$ cat src/rtl/mem_pkg.sv
// Shared defaults and encodings for the memory arbiter.
//   ADDR_W_DEF       default memory address width
//   DATA_W_DEF       default memory word width
//   STARVE_LIMIT_DEF default consecutive fetch denials before fetch is forced
//   route_e          owner of the read response due in the next cycle
package mem_pkg;

    localparam int ADDR_W_DEF       = 11;
    localparam int DATA_W_DEF       = 16;
    localparam int STARVE_LIMIT_DEF = 3;

    typedef enum logic [1:0] {
        ROUTE_NONE  = 2'd0,
        ROUTE_FETCH = 2'd1,
        ROUTE_DATA  = 2'd2
    } route_e;

endpackage

$ cat src/rtl/mem_arbiter_if.sv
// Bus bundle between the two requesters, the arbiter and the block memory.
//   fetch port : if_req, if_addr -> if_gnt, if_rvalid, if_rdata
//   data port  : d_req, d_we, d_addr, d_wdata -> d_gnt, d_rvalid, d_rdata
//   memory     : mem_we, mem_addr, mem_din -> mem_dout (registered, 1-cycle latency)
// Modport slave is the arbiter view; master is the requester/memory view.
interface mem_arbiter_if #(
    parameter int ADDR_W = 11,
    parameter int DATA_W = 16
);
    logic              if_req;
    logic [ADDR_W-1:0] if_addr;
    logic              if_gnt;
    logic              if_rvalid;
    logic [DATA_W-1:0] if_rdata;

    logic              d_req;
    logic              d_we;
    logic [ADDR_W-1:0] d_addr;
    logic [DATA_W-1:0] d_wdata;
    logic              d_gnt;
    logic              d_rvalid;
    logic [DATA_W-1:0] d_rdata;

    logic              mem_we;
    logic [ADDR_W-1:0] mem_addr;
    logic [DATA_W-1:0] mem_din;
    logic [DATA_W-1:0] mem_dout;

    modport slave (
        input  if_req, if_addr, d_req, d_we, d_addr, d_wdata, mem_dout,
        output if_gnt, if_rvalid, if_rdata, d_gnt, d_rvalid, d_rdata,
               mem_we, mem_addr, mem_din
    );

    modport master (
        output if_req, if_addr, d_req, d_we, d_addr, d_wdata, mem_dout,
        input  if_gnt, if_rvalid, if_rdata, d_gnt, d_rvalid, d_rdata,
               mem_we, mem_addr, mem_din
    );
endinterface

$ cat src/rtl/arb_starve_ctr.sv
// Fetch starvation counter.
//   clk, reset : clock, synchronous active-high reset
//   req, gnt   : fetch request and fetch grant of the current cycle
//   at_limit   : counter has reached LIMIT; fetch must win this cycle
// Counts denied fetch cycles, saturates at LIMIT, clears on grant or idle.
module arb_starve_ctr
    import mem_pkg::*;
#(
    parameter int LIMIT = STARVE_LIMIT_DEF
) (
    input  logic clk,
    input  logic reset,
    input  logic req,
    input  logic gnt,
    output logic at_limit
);
    localparam int CW = (LIMIT < 1) ? 1 : $clog2(LIMIT + 1);
    localparam logic [CW-1:0] LIM = CW'(LIMIT);

    logic [CW-1:0] cnt;

    always_ff @(posedge clk) begin
        if (reset) begin
            cnt <= '0;
        end else if (!req || gnt) begin
            cnt <= '0;
        end else if (cnt != LIM) begin
            cnt <= cnt + 1'b1;
        end
    end

    assign at_limit = (cnt == LIM);
endmodule

$ cat src/rtl/mem_arbiter.sv
// Two-port arbiter in front of a single-port block memory.
//   clk, reset : clock, synchronous active-high reset
//   bus        : mem_arbiter_if.slave (fetch port, data port, memory side)
// Data wins contention unless fetch has been denied STARVE_LIMIT cycles in a
// row. Grants are combinational; read data returns one cycle after grant and
// is steered by a route register to the port that owned the read.
module mem_arbiter
    import mem_pkg::*;
#(
    parameter int ADDR_W       = ADDR_W_DEF,
    parameter int DATA_W       = DATA_W_DEF,
    parameter int STARVE_LIMIT = STARVE_LIMIT_DEF
) (
    input  logic         clk,
    input  logic         reset,
    mem_arbiter_if.slave bus
);
    logic              at_limit;
    logic              fetch_win;
    route_e            route_q;
    route_e            route_d;
    logic [ADDR_W-1:0] addr_hold;
    logic [DATA_W-1:0] if_hold;
    logic [DATA_W-1:0] d_hold;

    arb_starve_ctr #(
        .LIMIT (STARVE_LIMIT)
    ) u_starve (
        .clk      (clk),
        .reset    (reset),
        .req      (bus.if_req),
        .gnt      (bus.if_gnt),
        .at_limit (at_limit)
    );

    always_comb begin
        fetch_win    = bus.if_req & (at_limit | ~bus.d_req);
        bus.if_gnt   = fetch_win & ~reset;
        bus.d_gnt    = bus.d_req & ~fetch_win & ~reset;

        bus.mem_we   = bus.d_gnt & bus.d_we;
        bus.mem_din  = '0;
        bus.mem_addr = addr_hold;
        route_d      = ROUTE_NONE;

        if (bus.d_gnt) begin
            bus.mem_addr = bus.d_addr;
            bus.mem_din  = bus.d_wdata;
            if (!bus.d_we) begin
                route_d = ROUTE_DATA;
            end
        end else if (bus.if_gnt) begin
            bus.mem_addr = bus.if_addr;
            route_d      = ROUTE_FETCH;
        end
    end

    // Gating with reset drops a read granted just before reset asserted.
    always_comb begin
        bus.if_rvalid = ~reset & (route_q == ROUTE_FETCH);
        bus.d_rvalid  = ~reset & (route_q == ROUTE_DATA);
        bus.if_rdata  = bus.if_rvalid ? bus.mem_dout : if_hold;
        bus.d_rdata   = bus.d_rvalid  ? bus.mem_dout : d_hold;
    end

    always_ff @(posedge clk) begin
        if (reset) begin
            route_q   <= ROUTE_NONE;
            addr_hold <= '0;
            if_hold   <= '0;
            d_hold    <= '0;
        end else begin
            route_q   <= route_d;
            addr_hold <= bus.mem_addr;
            if (bus.if_rvalid) begin
                if_hold <= bus.mem_dout;
            end
            if (bus.d_rvalid) begin
                d_hold <= bus.mem_dout;
            end
        end
    end
endmodule
$ cat src/flat_wrapper.sv
// flat-port wrapper written by rule: the top's interface ports become plain ports
module mem_arbiter_flat import mem_pkg::*;
#(
    parameter int ADDR_W       = ADDR_W_DEF,
    parameter int DATA_W       = DATA_W_DEF,
    parameter int STARVE_LIMIT = STARVE_LIMIT_DEF
)
  (clk, reset, bus_if_req, bus_if_addr, bus_d_req, bus_d_we, bus_d_addr, bus_d_wdata, bus_mem_dout, bus_if_gnt, bus_if_rvalid, bus_if_rdata, bus_d_gnt, bus_d_rvalid, bus_d_rdata, bus_mem_we, bus_mem_addr, bus_mem_din);
  mem_arbiter_if #(.ADDR_W(ADDR_W), .DATA_W(DATA_W)) bus_i ();
  input  logic clk;
  input  logic reset;
  input wire logic [$bits(bus_i.if_req)-1:0] bus_if_req;
  input wire logic [$bits(bus_i.if_addr)-1:0] bus_if_addr;
  input wire logic [$bits(bus_i.d_req)-1:0] bus_d_req;
  input wire logic [$bits(bus_i.d_we)-1:0] bus_d_we;
  input wire logic [$bits(bus_i.d_addr)-1:0] bus_d_addr;
  input wire logic [$bits(bus_i.d_wdata)-1:0] bus_d_wdata;
  input wire logic [$bits(bus_i.mem_dout)-1:0] bus_mem_dout;
  output wire logic [$bits(bus_i.if_gnt)-1:0] bus_if_gnt;
  output wire logic [$bits(bus_i.if_rvalid)-1:0] bus_if_rvalid;
  output wire logic [$bits(bus_i.if_rdata)-1:0] bus_if_rdata;
  output wire logic [$bits(bus_i.d_gnt)-1:0] bus_d_gnt;
  output wire logic [$bits(bus_i.d_rvalid)-1:0] bus_d_rvalid;
  output wire logic [$bits(bus_i.d_rdata)-1:0] bus_d_rdata;
  output wire logic [$bits(bus_i.mem_we)-1:0] bus_mem_we;
  output wire logic [$bits(bus_i.mem_addr)-1:0] bus_mem_addr;
  output wire logic [$bits(bus_i.mem_din)-1:0] bus_mem_din;
  assign bus_i.if_req = bus_if_req;
  assign bus_i.if_addr = bus_if_addr;
  assign bus_i.d_req = bus_d_req;
  assign bus_i.d_we = bus_d_we;
  assign bus_i.d_addr = bus_d_addr;
  assign bus_i.d_wdata = bus_d_wdata;
  assign bus_i.mem_dout = bus_mem_dout;
  assign bus_if_gnt = bus_i.if_gnt;
  assign bus_if_rvalid = bus_i.if_rvalid;
  assign bus_if_rdata = bus_i.if_rdata;
  assign bus_d_gnt = bus_i.d_gnt;
  assign bus_d_rvalid = bus_i.d_rvalid;
  assign bus_d_rdata = bus_i.d_rdata;
  assign bus_mem_we = bus_i.mem_we;
  assign bus_mem_addr = bus_i.mem_addr;
  assign bus_mem_din = bus_i.mem_din;
  mem_arbiter #(.ADDR_W(ADDR_W), .DATA_W(DATA_W), .STARVE_LIMIT(STARVE_LIMIT)) u_core (.clk(clk), .reset(reset), .bus(bus_i));
endmodule
$ cat config.mk
export PLATFORM = asap7
export DESIGN_NAME = mem_arbiter_flat
export DESIGN_NICKNAME = d
export VERILOG_FILES = /design/src/rtl/mem_pkg.sv /design/src/rtl/mem_arbiter_if.sv /design/src/rtl/arb_starve_ctr.sv /design/src/rtl/mem_arbiter.sv /design/src/flat_wrapper.sv
export SDC_FILE = /design/constraint.sdc
export NUM_CORES = 1
export LEC_CHECK = 0
export ABC_AREA = 0
export BUFFER_PORTS_ARGS = -buffer_cell BUFx2_ASAP7_75t_R
export CORE_MARGIN = 3
export CORE_UTILIZATION = 30
export CORNER = TC
export CTS_CLUSTER_SIZE = 28
export DETAILED_ROUTE_END_ITERATION = 12
export GPL_TIMING_DRIVEN = 0
export PLACE_DENSITY_LB_ADDON = 0.3
export SYNTH_ARGS = -nofsm -noshare
export SYNTH_HDL_FRONTEND = slang
export SYNTH_SLANG_ARGS = --single-unit
$ cat constraint.sdc
# times in ps, capacitances in fF
create_clock -name clk -period 275 [get_ports clk]
set_input_delay 41.25 -clock clk [delete_from_list [all_inputs] [get_ports clk]]
set_output_delay 41.25 -clock clk [all_outputs]
set_load 10 [all_outputs]
==> reports/qor.csv, run 1 <==
stage,metric,value,unit
finish,share of layout cells above drive strength 1,0.774,
sta,WHS,2.50,ps
detailed_routing,DRC viols,0,
global_route,number of global-route vias before repair,3075,
setup_path,r2r worst-path depth,6,
clock_network,Max clock buf depth,2,
global_route,gr usage total,0.0505,
setup_path,CP cell instances,NOR2x1 -> AO211x2 -> INVx3 -> BUFx6f -> AO221x1 -> OA21x2 -> BUFx6f,
detailed_routing,Vias,3109,
synth,post-synth cell types,21,
setup_path,slowest library cell on the worst path,DFFHQNx1,
synth,most frequent cell after synthesis,AND2x2,
synth,Yosys reg bits,47,
finish,fillers,572,
synth,share of synthesized registers carrying an async set or reset,0,
detailed_routing,routed wl M4,282,µm
finish,Inserted Diodes,0,
setup_path,CP top delay family,compound AO/OA/AOI/OAI gates,
setup_path,Crit Path Max Fanout,6,
clock_network,number of CTS-inserted buffers,5,
setup_path,reg-to-reg startpoint,u_core.u_starve.cnt[0],
clock_network,htree depth,2,
detailed_routing,first-iteration detailed-routing DRC count,41,
synth,Syn Nets,346,
floorplanning,Die Footprint,287,µm²
power_and_ir_drop,maximum vdd ir drop,3980,µV
outcome,status,finished with violations,
sta,# setup viols final,64,
synth,"Top FF cell, synth",DFFHQNx1,
finish,Final #Nets,501,
floorplanning,core area,115,µm²
place,DP HPWL,933,µm
detailed_routing,M3 wire length,492,µm
synth,synthesized instance count,287,
setup_path,critical path data arrival time,300,ps
synth,Post-synth top cells,"AND2x2, DFFHQNx1, OA21x2",
setup_path,Critical Path Start,u_core.u_starve.cnt[0],
global_route,pin count of the biggest net entering global routing,15,
sta,fin. max-slew vios,0,
hold_path,hold path start,bus_d_req,
sta,Worst Skew,3.25,ps
sta,Slew @ Worst Pin,43.0,ps
floorplanning,row cnt,39,
clock_network,CTS tree,built,
clock_network,clock-pin slew on the worst setup and hold paths,28,ps
power_and_ir_drop,Tot Pwr,535,µW
synth,share of the synthesized area in the top cell type,0.381,
detailed_routing,Antenna Violating Nets Remaining,0,
place,RD Place Congestion,0.511,
synth,"Avg Cell Area, Syn",0.125,µm²
floorplanning,die width,16.9,µm
power_and_ir_drop,Pleak,90.3,nW
setup_path,CP required,234,ps
setup_path,Worst Setup Path Type,reg2out,
detailed_routing,drt wl/cell,2.42,µm
synth,"Seq/Total Area, Yosys",0.381,
detailed_routing,wire length on M2,393,µm
synth,Synth Warn #,1,
hold_path,worst hold path depth,2,
setup_path,FF-to-FF setup slack,41,ps
finish,area grow syn2layout,79.1,%
finish,final instance area,64.4,µm²
floorplanning,Die Ht,16.9,µm
clock_network,Root Buffer,BUFx4,
sta,Fin. Hold Viols,0,
job,Max Cap Viol,0,
setup_path,Worst Setup Start Kind,flip-flop,
sta,fmax,2930,MHz
synth,Synth area leaders,"DFFHQNx1, OA21x2, AND2x2",
clock_network,Skew-Pair Late Insertion Delay,59,ps
global_route,first-pass GRT wire length,1790,µm
sta,unrepaired setup endpoints after global routing,true,
floorplanning,Initial Utilization,0.313,
setup_path,crit path capture type,output pin,
sta,final worst path period need,341,ps
setup_path,Buffers & Inverters on Critical Path,3,
hold_path,Worst Hold Class,in2reg,
detailed_routing,aggregate routed wire length,1260,µm
setup_path,Crit Reg-Reg Endpoint,u_core.addr_hold[3],
detailed_routing,drt pass-1 iters,4,
power_and_ir_drop,pwr dens,8300,nW/µm²
synth,synthesized cell area,35.9,µm²
outcome,failing checks,negative setup slack,
detailed_routing,vias per cell,5.97,
global_route,Overflow after GRT,0,
setup_path,Critical Path Most Common Cell,BUFx6f,
floorplanning,Ports,123,
hold_path,Hold Path End,u_core.u_starve.cnt[0],
synth,leading area contributor after synthesis,DFFHQNx1,
clock_network,CTS Sinks,47,
setup_path,max incr delay on CP,64,ps
sta,max_slew headroom,0.866,
place,Placed Area,47.1,µm²
sta,Final Cycle Share,1.24,
sta,final setup margin,-66.3,ps
place,port bufs,122,
-- cell usage in the layout (no fill, tap or decap), drive strengths merged --
cell / count
AND2: 50
AND3: 12
AND4: 2
AO211: 1
AO22: 1
AO221: 10
AO32: 1
BUF: 177
DFFHQN: 47
INV: 18
NAND2: 1
NAND3: 1
NOR2: 34
OA21: 43
OA211: 10
OAI21: 1
OR2: 33
XOR2: 1
-- state kept, by name, indices dropped and copies added (netlist names) --
register,cells
u_core.route_q,2
u_core.d_hold,16
u_core.if_hold,16
u_core.u_starve.cnt,2
u_core.addr_hold,11
-- cell families after synthesis --
| group | synth area share |
|---|---|
| AO/OA/AOI/OAI | 0.212 |
| flip-flops | 0.381 |
| AND/OR/NAND/NOR | 0.330 |
| buffers and inverters | 0.0722 |
| XOR/XNOR | 0.00446 |
-- area by class of cell --
class,count,area [µm²],share of cell area
Buffer,22,3.67,0.0571
Clock buffer,7,0.831,0.0129
Clock inverter,1,0.0729,0.00113
Inverter,17,0.802,0.0125
Multi-Input combinational cell,201,23.4,0.364
Sequential cell,47,13.7,0.213
Tap cell,78,2.27,0.0353
Timing Repair Buffer,148,19.6,0.304
-- worst max-delay path by stage --
stage / slack [ps] / endpoint / cells past startpoint
4_1_cts: -61 / bus_mem_addr[7] / 7
3_3_place_gp: -18 / bus_if_rdata[0] / 8
2_1_floorplan: -8 / bus_mem_din[10] / 6
6_report: -66 / bus_mem_addr[3] / 7
3_5_place_dp: -19 / bus_if_rdata[0] / 8
5_1_grt: -77 / bus_mem_addr[3] / 7
-- per-stage QoR --
stage                     worst slack, ps   util  setup TNS, ps  instances
after detailed placement            -19.4  0.410           -742        487
final                               -66.3  0.560          -2787        521
after CTS                           -61.2  0.514          -2785        509
after global routing                -76.6  0.560          -3381        521
after global placement              -17.8  0.410           -631        487
after floorplan                     -7.56      -          -68.0        287
-- power breakdown --
group	internal, mW	leakage [nW]	switching (mW)
logic	0.0958	78.8	0.0999
clock network	0.0565	1.12	0.0690
registers	0.210	10.4	0.00330
total	0.362	90.3	0.172
-- per-layer routing --
layer  GRT usage  vias to the layer above
M7             0                        -
M6             0                        0
M5        0.0231                        2
M4        0.0618                       65
M3        0.0821                      200
M2        0.0870                     1594
M1             -                     1248
-- what timing repair did --
action                     4_1_cts  5_1_grt
pin swaps                       18       13
hold endpoints to repair         1        1
hold buffers                     1        1
setup endpoints to repair       64       64
setup buffers                    5        9
gates cloned                     8        2
gates resized for setup        294       63
No activity file was read; power rests on OpenSTA's default activity.
==> inputs of run 2 (changes only) <==
Settings changed: PLACE_DENSITY_LB_ADDON 0.3 to default, SKIP_CTS_REPAIR_TIMING from default to 1.
==> run 2 against run 1 <==
Sequential share of layout area is 1.5 points higher; critical endpoint is now bus_mem_addr[9]; the run still ends with negative setup slack unresolved; count of clock-buffer cells in the layout is 2 lower; final cell count is 1.3% lower; clock power fell by 8%; design area down 6.6%; die area unchanged; combinational power is 9% lower; power shrank 5.1%; critical path type unchanged.
==> reports/qor.csv, run 2 (synthesis gave the netlist of run 1 again) <==
stage,metric,value,unit,change
setup_path,crit path capture type,output pin,,unchanged
place,DP HPWL,931,µm,was 933 µm
power_and_ir_drop,clock share of power,0.227,,was 0.235
clock_network,clock-pin slew on the worst setup and hold paths,29,ps,was 28 ps
setup_path,Critical Path Start,u_core.u_starve.cnt[0],,unchanged
clock_network,number of CTS-inserted buffers,5,,unchanged
finish,"commonest cells after routing, fill and taps aside","BUFx6f, BUFx2, DFFHQNx1",,"was BUFx2, BUFx6f, DFFHQNx1"
place,port bufs,122,,unchanged
setup_path,max incr delay on CP,69,ps,was 64 ps
finish,final instance area,60.1,µm²,was 64.4 µm²
power_and_ir_drop,pwr dens,8430,nW/µm²,was 8300 nW/µm²
detailed_routing,drt wl/cell,2.33,µm,was 2.42 µm
floorplanning,die width,16.9,µm,unchanged
floorplanning,row cnt,39,,unchanged
place,Placed Area,47.1,µm²,unchanged
power_and_ir_drop,internal power,333,µW,was 362 µW
finish,Inserted Diodes,0,,unchanged
sta,fin. max-slew vios,0,,unchanged
detailed_routing,first-iteration detailed-routing DRC count,38,,was 41
clock_network,Root Buffer,BUFx4,,unchanged
detailed_routing,drt pass-1 iters,4,,unchanged
power_and_ir_drop,Tot Pwr,507,µW,was 535 µW
setup_path,Worst Setup Path Type,reg2out,,unchanged
setup_path,CP required,234,ps,about the same
finish,Final #Nets,494,,was 501
sta,# setup viols final,63,,was 64
hold_path,Worst Hold Class,in2reg,,unchanged
sta,unrepaired setup endpoints after global routing,true,,unchanged
power_and_ir_drop,maximum vdd ir drop,3540,µV,was 3980 µV
finish,fin util,0.524,,was 0.560
setup_path,Crit Reg-Reg Endpoint,u_core.addr_hold[3],,unchanged
outcome,failing checks,negative setup slack,,unchanged
global_route,number of global-route vias before repair,2779,,was 3075
global_route,gr usage total,0.0452,,was 0.0505
setup_path,slowest library cell on the worst path,DFFHQNx1,,unchanged
global_route,Overflow after GRT,0,,unchanged
finish,Largest regs,"u_core.d_hold: 16 flops, u_core.if_hold: 16 flops, u_core.addr_hold: 11 flops",,unchanged
power_and_ir_drop,Comb pwr share,0.352,,was 0.366
detailed_routing,aggregate routed wire length,1200,µm,was 1260 µm
sta,final setup margin,-60.7,ps,was -66.3 ps
detailed_routing,top routing layer in use,M5,,
clock_network,CTS Sinks,47,,unchanged
global_route,first-pass GRT wire length,1600,µm,was 1790 µm
floorplanning,core area,115,µm²,unchanged
hold_path,worst hold path depth,2,,unchanged
detailed_routing,DRC viols,0,,unchanged
sta,Worst Skew,2.94,ps,was 3.25 ps
power_and_ir_drop,switching share of power,0.343,,was 0.322
clock_network,Max clock buf depth,2,,unchanged
detailed_routing,wire length on M2,410,µm,was 393 µm
power_and_ir_drop,sw power,174,µW,was 172 µW
sta,Slew @ Worst Pin,54.8,ps,was 43.0 ps
floorplanning,Ports,123,,unchanged
sta,max_slew headroom,0.829,,was 0.866
finish,area grow syn2layout,67.3,%,was 79.1%
finish,"most common cell after layout, fill and taps aside",BUFx6f,,was BUFx2
outcome,status,finished with violations,,unchanged
sta,Fin. Hold Viols,0,,unchanged
setup_path,Worst Setup Start Kind,flip-flop,,unchanged
detailed_routing,routed wl M4,197,µm,was 282 µm
power_and_ir_drop,Flop pwr share,0.420,,was 0.399
detailed_routing,Vias,3013,,was 3109
detailed_routing,vias per cell,5.86,,was 5.97
setup_path,critical path data arrival time,294,ps,was 300 ps
setup_path,r2r worst-path depth,6,,unchanged
clock_network,htree depth,2,,unchanged
setup_path,reg-to-reg startpoint,u_core.u_starve.cnt[0],,unchanged
power_and_ir_drop,Pleak,80.8,nW,was 90.3 nW
setup_path,CP cell instances,NOR2x1 -> AO211x2 -> INVx3 -> BUFx6f -> AO221x1 -> OA21x2 -> BUFx6f,,unchanged
detailed_routing,Antenna Violating Nets Remaining,0,,unchanged
setup_path,Critical Path Most Common Cell,BUFx6f,,unchanged
setup_path,Crit Path Max Fanout,5,,was 6
sta,fmax,2980,MHz,was 2930 MHz
floorplanning,Die Ht,16.9,µm,unchanged
clock_network,CTS tree,built,,unchanged
global_route,pin count of the biggest net entering global routing,17,,was 15
job,Max Cap Viol,0,,unchanged
place,dpl ws,-18.2,ps,was -19.4 ps
finish,share of layout cells above drive strength 1,0.773,,was 0.774
setup_path,end of the critical path,bus_mem_addr[9],,was bus_mem_addr[3]
place,RD Place Congestion,0.528,,was 0.511
floorplanning,Initial Utilization,0.313,,unchanged
clock_network,Skew-Pair Late Insertion Delay,58,ps,was 59 ps
sta,final worst path period need,336,ps,was 341 ps
floorplanning,Die Footprint,287,µm²,unchanged
sta,Final Cycle Share,1.22,,was 1.24
setup_path,FF-to-FF setup slack,46,ps,was 41 ps
detailed_routing,M3 wire length,491,µm,was 492 µm
[run 2: changes by cell type in the layout (fill, tap and decap cells not counted), moves of 2 or more]
cell and change:
AND2x2 +17, AND2x4 -17, BUFx12f -19, BUFx2 +2, BUFx3 -4, BUFx6f +14, NOR2x1 -2, NOR2x2 +2
[run 2: critical path, delay by kind of cell, from the launching register on]
family | cells | cell delay [ps]
AOI/OAI and AO/OA | 3 | 91
DFF | 1 | 69
buffers and inverters | 3 | 56
and+or+nand+nor | 1 | 18
[run 2: worst min-delay path by stage]
stage	from	endpoint
after floorplan	bus_d_we	u_core.route_q[1]
after global placement	bus_d_we	u_core.route_q[1]
after detailed placement	bus_d_we	u_core.route_q[1]
after CTS	bus_d_we	u_core.route_q[1]
after global routing	bus_d_req	u_core.u_starve.cnt[0]
final	bus_d_req	u_core.u_starve.cnt[0]
[run 2: layout make-up]
type                    count  area [µm²]
plain buffers              22        3.24
clock buffers               5       0.510
clock inverters             3       0.292
fillers                   599        54.7
inverters                  17       0.816
multi-input cells         201        22.5
flip-flops and latches     47        13.7
well taps                  78        2.27
repair buffers            141        16.9
[run 2: power by group through the flow]
stage          combinational (mW)  clock, mW  sequential (mW)
2_1_floorplan               0.102          0            0.221
3_3_place_gp                0.140          0            0.221
3_5_place_dp                0.141          0            0.221
4_1_cts                     0.141      0.118            0.213
5_1_grt                     0.185      0.124            0.213
6_report                    0.179      0.115            0.213
[run 2: metal layers]
metal / GRT usage / up-vias
M1: - / 1235
M2: 0.0804 / 1514
M3: 0.0745 / 200
M4: 0.0472 / 64
M5: 0.0245 / 0
M6: 0 / 0
M7: 0 / -
[run 2: metrics by stage]
stage          hold WS [ps]  setup TNS [ps]  cells
5_1_grt               0.265           -3705    514
3_3_place_gp           59.1            -661    487
2_1_floorplan          38.7           -68.0    287
4_1_cts               -8.16           -4549    495
3_5_place_dp           59.6            -721    487
6_report               2.73           -2856    514
==> inputs of run 3 (changes only) <==
Clock period 275 ps to 300 ps, I/O delays scaled along.
==> run 3 against run 2 <==
Register-to-register slack improved by 25 ps; clock skew barely moved; the flow still finishes with violations (negative setup slack); largest cell class unchanged; sequential share of layout area rose by 0.11 points; die area did not move; via count fell by 0.50%; critical endpoint is now bus_mem_addr[2].
==> reports/qor.csv, run 3 (synthesis gave the netlist of run 1 again) <==
stage,metric,value,unit,change
sta,Slew @ Worst Pin,54.8,ps,about the same
detailed_routing,vias per cell,5.86,,about the same
floorplanning,Ports,123,,unchanged
place,RD Place Congestion,0.528,,unchanged
sta,final worst path period need,339,ps,
finish,fin util,0.521,,was 0.524
sta,# setup viols final,61,,was 63
power_and_ir_drop,Tot Pwr,464,µW,was 507 µW
clock_network,number of CTS-inserted buffers,5,,unchanged
place,Placed Area,47.1,µm²,unchanged
global_route,pin count of the biggest net entering global routing,17,,unchanged
outcome,status,finished with violations,,unchanged
hold_path,Worst Hold Class,in2reg,,unchanged
finish,"most common cell after layout, fill and taps aside",BUFx6f,,unchanged
sta,max_slew headroom,0.829,,unchanged
job,Max Cap Viol,0,,unchanged
sta,fmax,2950,MHz,
detailed_routing,first-iteration detailed-routing DRC count,49,,was 38
finish,area grow syn2layout,66.6,%,was 67.3%
sta,final setup margin,-39.0,ps,was -60.7 ps
sta,Worst Skew,2.93,ps,was 2.94 ps
place,DP HPWL,931,µm,unchanged
setup_path,crit path capture type,output pin,,unchanged
finish,"Cell Count, Final, Fillers Out",512,,was 514
finish,Multi-input gate area,22.5,µm²,about the same
detailed_routing,drt pass-1 iters,4,,unchanged
clock_network,Max clock buf depth,2,,unchanged
clock_network,clock-pin slew on the worst setup and hold paths,29,ps,about the same
setup_path,critical path data arrival time,294,ps,about the same
floorplanning,row cnt,39,,unchanged
global_route,number of global-route vias before repair,2779,,unchanged
sta,Final Cycle Share,1.13,,
global_route,Overflow after GRT,0,,unchanged
sta,unrepaired setup endpoints after global routing,true,,unchanged
sta,Fin. Hold Viols,0,,unchanged
finish,Inserted Diodes,0,,unchanged
floorplanning,die width,16.9,µm,unchanged
setup_path,CP required,255,ps,was 234 ps
place,port bufs,122,,unchanged
clock_network,Root Buffer,BUFx4,,unchanged
finish,"commonest cells after routing, fill and taps aside","BUFx6f, BUFx2, DFFHQNx1",,unchanged
finish,Reg area,13.7,µm²,unchanged
power_and_ir_drop,pwr dens,7750,nW/µm²,was 8430 nW/µm²
finish,Largest regs,"u_core.d_hold: 16 flops, u_core.if_hold: 16 flops, u_core.addr_hold: 11 flops",,unchanged
floorplanning,Die Footprint,287,µm²,unchanged
clock_network,htree depth,2,,unchanged
global_route,gr usage total,0.0452,,unchanged
detailed_routing,Vias,2998,,was 3013
place,dpl ws,-0.697,ps,was -18.2 ps
finish,Final #Nets,492,,was 494
floorplanning,Die Ht,16.9,µm,unchanged
setup_path,Worst Setup Start Kind,flip-flop,,unchanged
floorplanning,Initial Utilization,0.313,,unchanged
power_and_ir_drop,maximum vdd ir drop,3260,µV,was 3540 µV
detailed_routing,drt wl/cell,2.33,µm,about the same
setup_path,Worst Setup Path Type,reg2out,,unchanged
detailed_routing,Antenna Violating Nets Remaining,0,,unchanged
finish,final instance area,59.9,µm²,was 60.1 µm²
finish,share of layout cells above drive strength 1,0.774,,was 0.773
setup_path,Crit Path Max Fanout,5,,unchanged
detailed_routing,DRC viols,0,,unchanged
clock_network,CTS tree,built,,unchanged
clock_network,Skew-Pair Late Insertion Delay,58,ps,about the same
finish,fillers,604,,was 599
place,Post-Place Cells,487,,unchanged
detailed_routing,aggregate routed wire length,1190,µm,was 1200 µm
sta,fin. max-slew vios,0,,unchanged
floorplanning,core area,115,µm²,unchanged
clock_network,CTS Sinks,47,,unchanged
global_route,first-pass GRT wire length,1600,µm,unchanged
power_and_ir_drop,Pleak,80.1,nW,was 80.8 nW
outcome,failing checks,negative setup slack,,unchanged
[run 3: changes by cell type in the layout (fill, tap and decap cells not counted)]
cell	previous run	this run
BUFx2	70	68
BUFx12f	15	14
INVx3	3	2
INVx2	1	2
NOR2x2	23	24
NOR2x1	11	10
BUFx3	5	6
[run 3: final cells by class]
class,instances,area share
multi-input cells,201,0.376
repair buffers,139,0.276
flip-flops and latches,47,0.229
plain buffers,22,0.0541
well taps,78,0.0380
inverters,17,0.0134
clock buffers,5,0.00852
clock inverters,3,0.00487
[run 3: final timing paths]
kind                            depth (start not counted)                      to  slack, ps              startpoint
worst max-delay path                                    7         bus_mem_addr[2]        -39  u_core.u_starve.cnt[0]
worst min-delay path                                    2     u_core.addr_hold[6]          5           bus_d_addr[6]
worst max register to register                          6     u_core.addr_hold[3]         71  u_core.u_starve.cnt[0]
worst min register to register                          1  u_core.u_starve.cnt[0]         67  u_core.u_starve.cnt[0]
[run 3: power breakdown]
group          internal [mW]  switching [mW]  leakage, nW
registers              0.192         0.00313         10.4
logic                 0.0759          0.0870         68.8
clock network         0.0365          0.0690        0.955
total                  0.305           0.159         80.1
[run 3: per-stage QoR]
step / hold slack, ps / setup TNS [ps]
final: 4.63 / -1524
after global routing: 1.54 / -2357
after CTS: -4.41 / -3189
after detailed placement: 63.4 / -0.742
after global placement: 62.9 / 0
after floorplan: 42.4 / 0
[run 3: critical path, stage by stage, from the launching register on]
cell	delay, ps
DFFHQNx1	69
NOR2x1	17
AO211x2	36
INVx3	13
BUFx6f	20
AO221x1	33
OA21x2	21
BUFx6f	23
[run 3: metal layers]
metal | part of all wire | routed length, µm | GRT usage
M7 | 0 | 0 | 0
M6 | 0 | 0 | 0
M5 | 0.082 | 98 | 0.0245
M4 | 0.16 | 195 | 0.0472
M3 | 0.41 | 487 | 0.0745
M2 | 0.34 | 410 | 0.0804
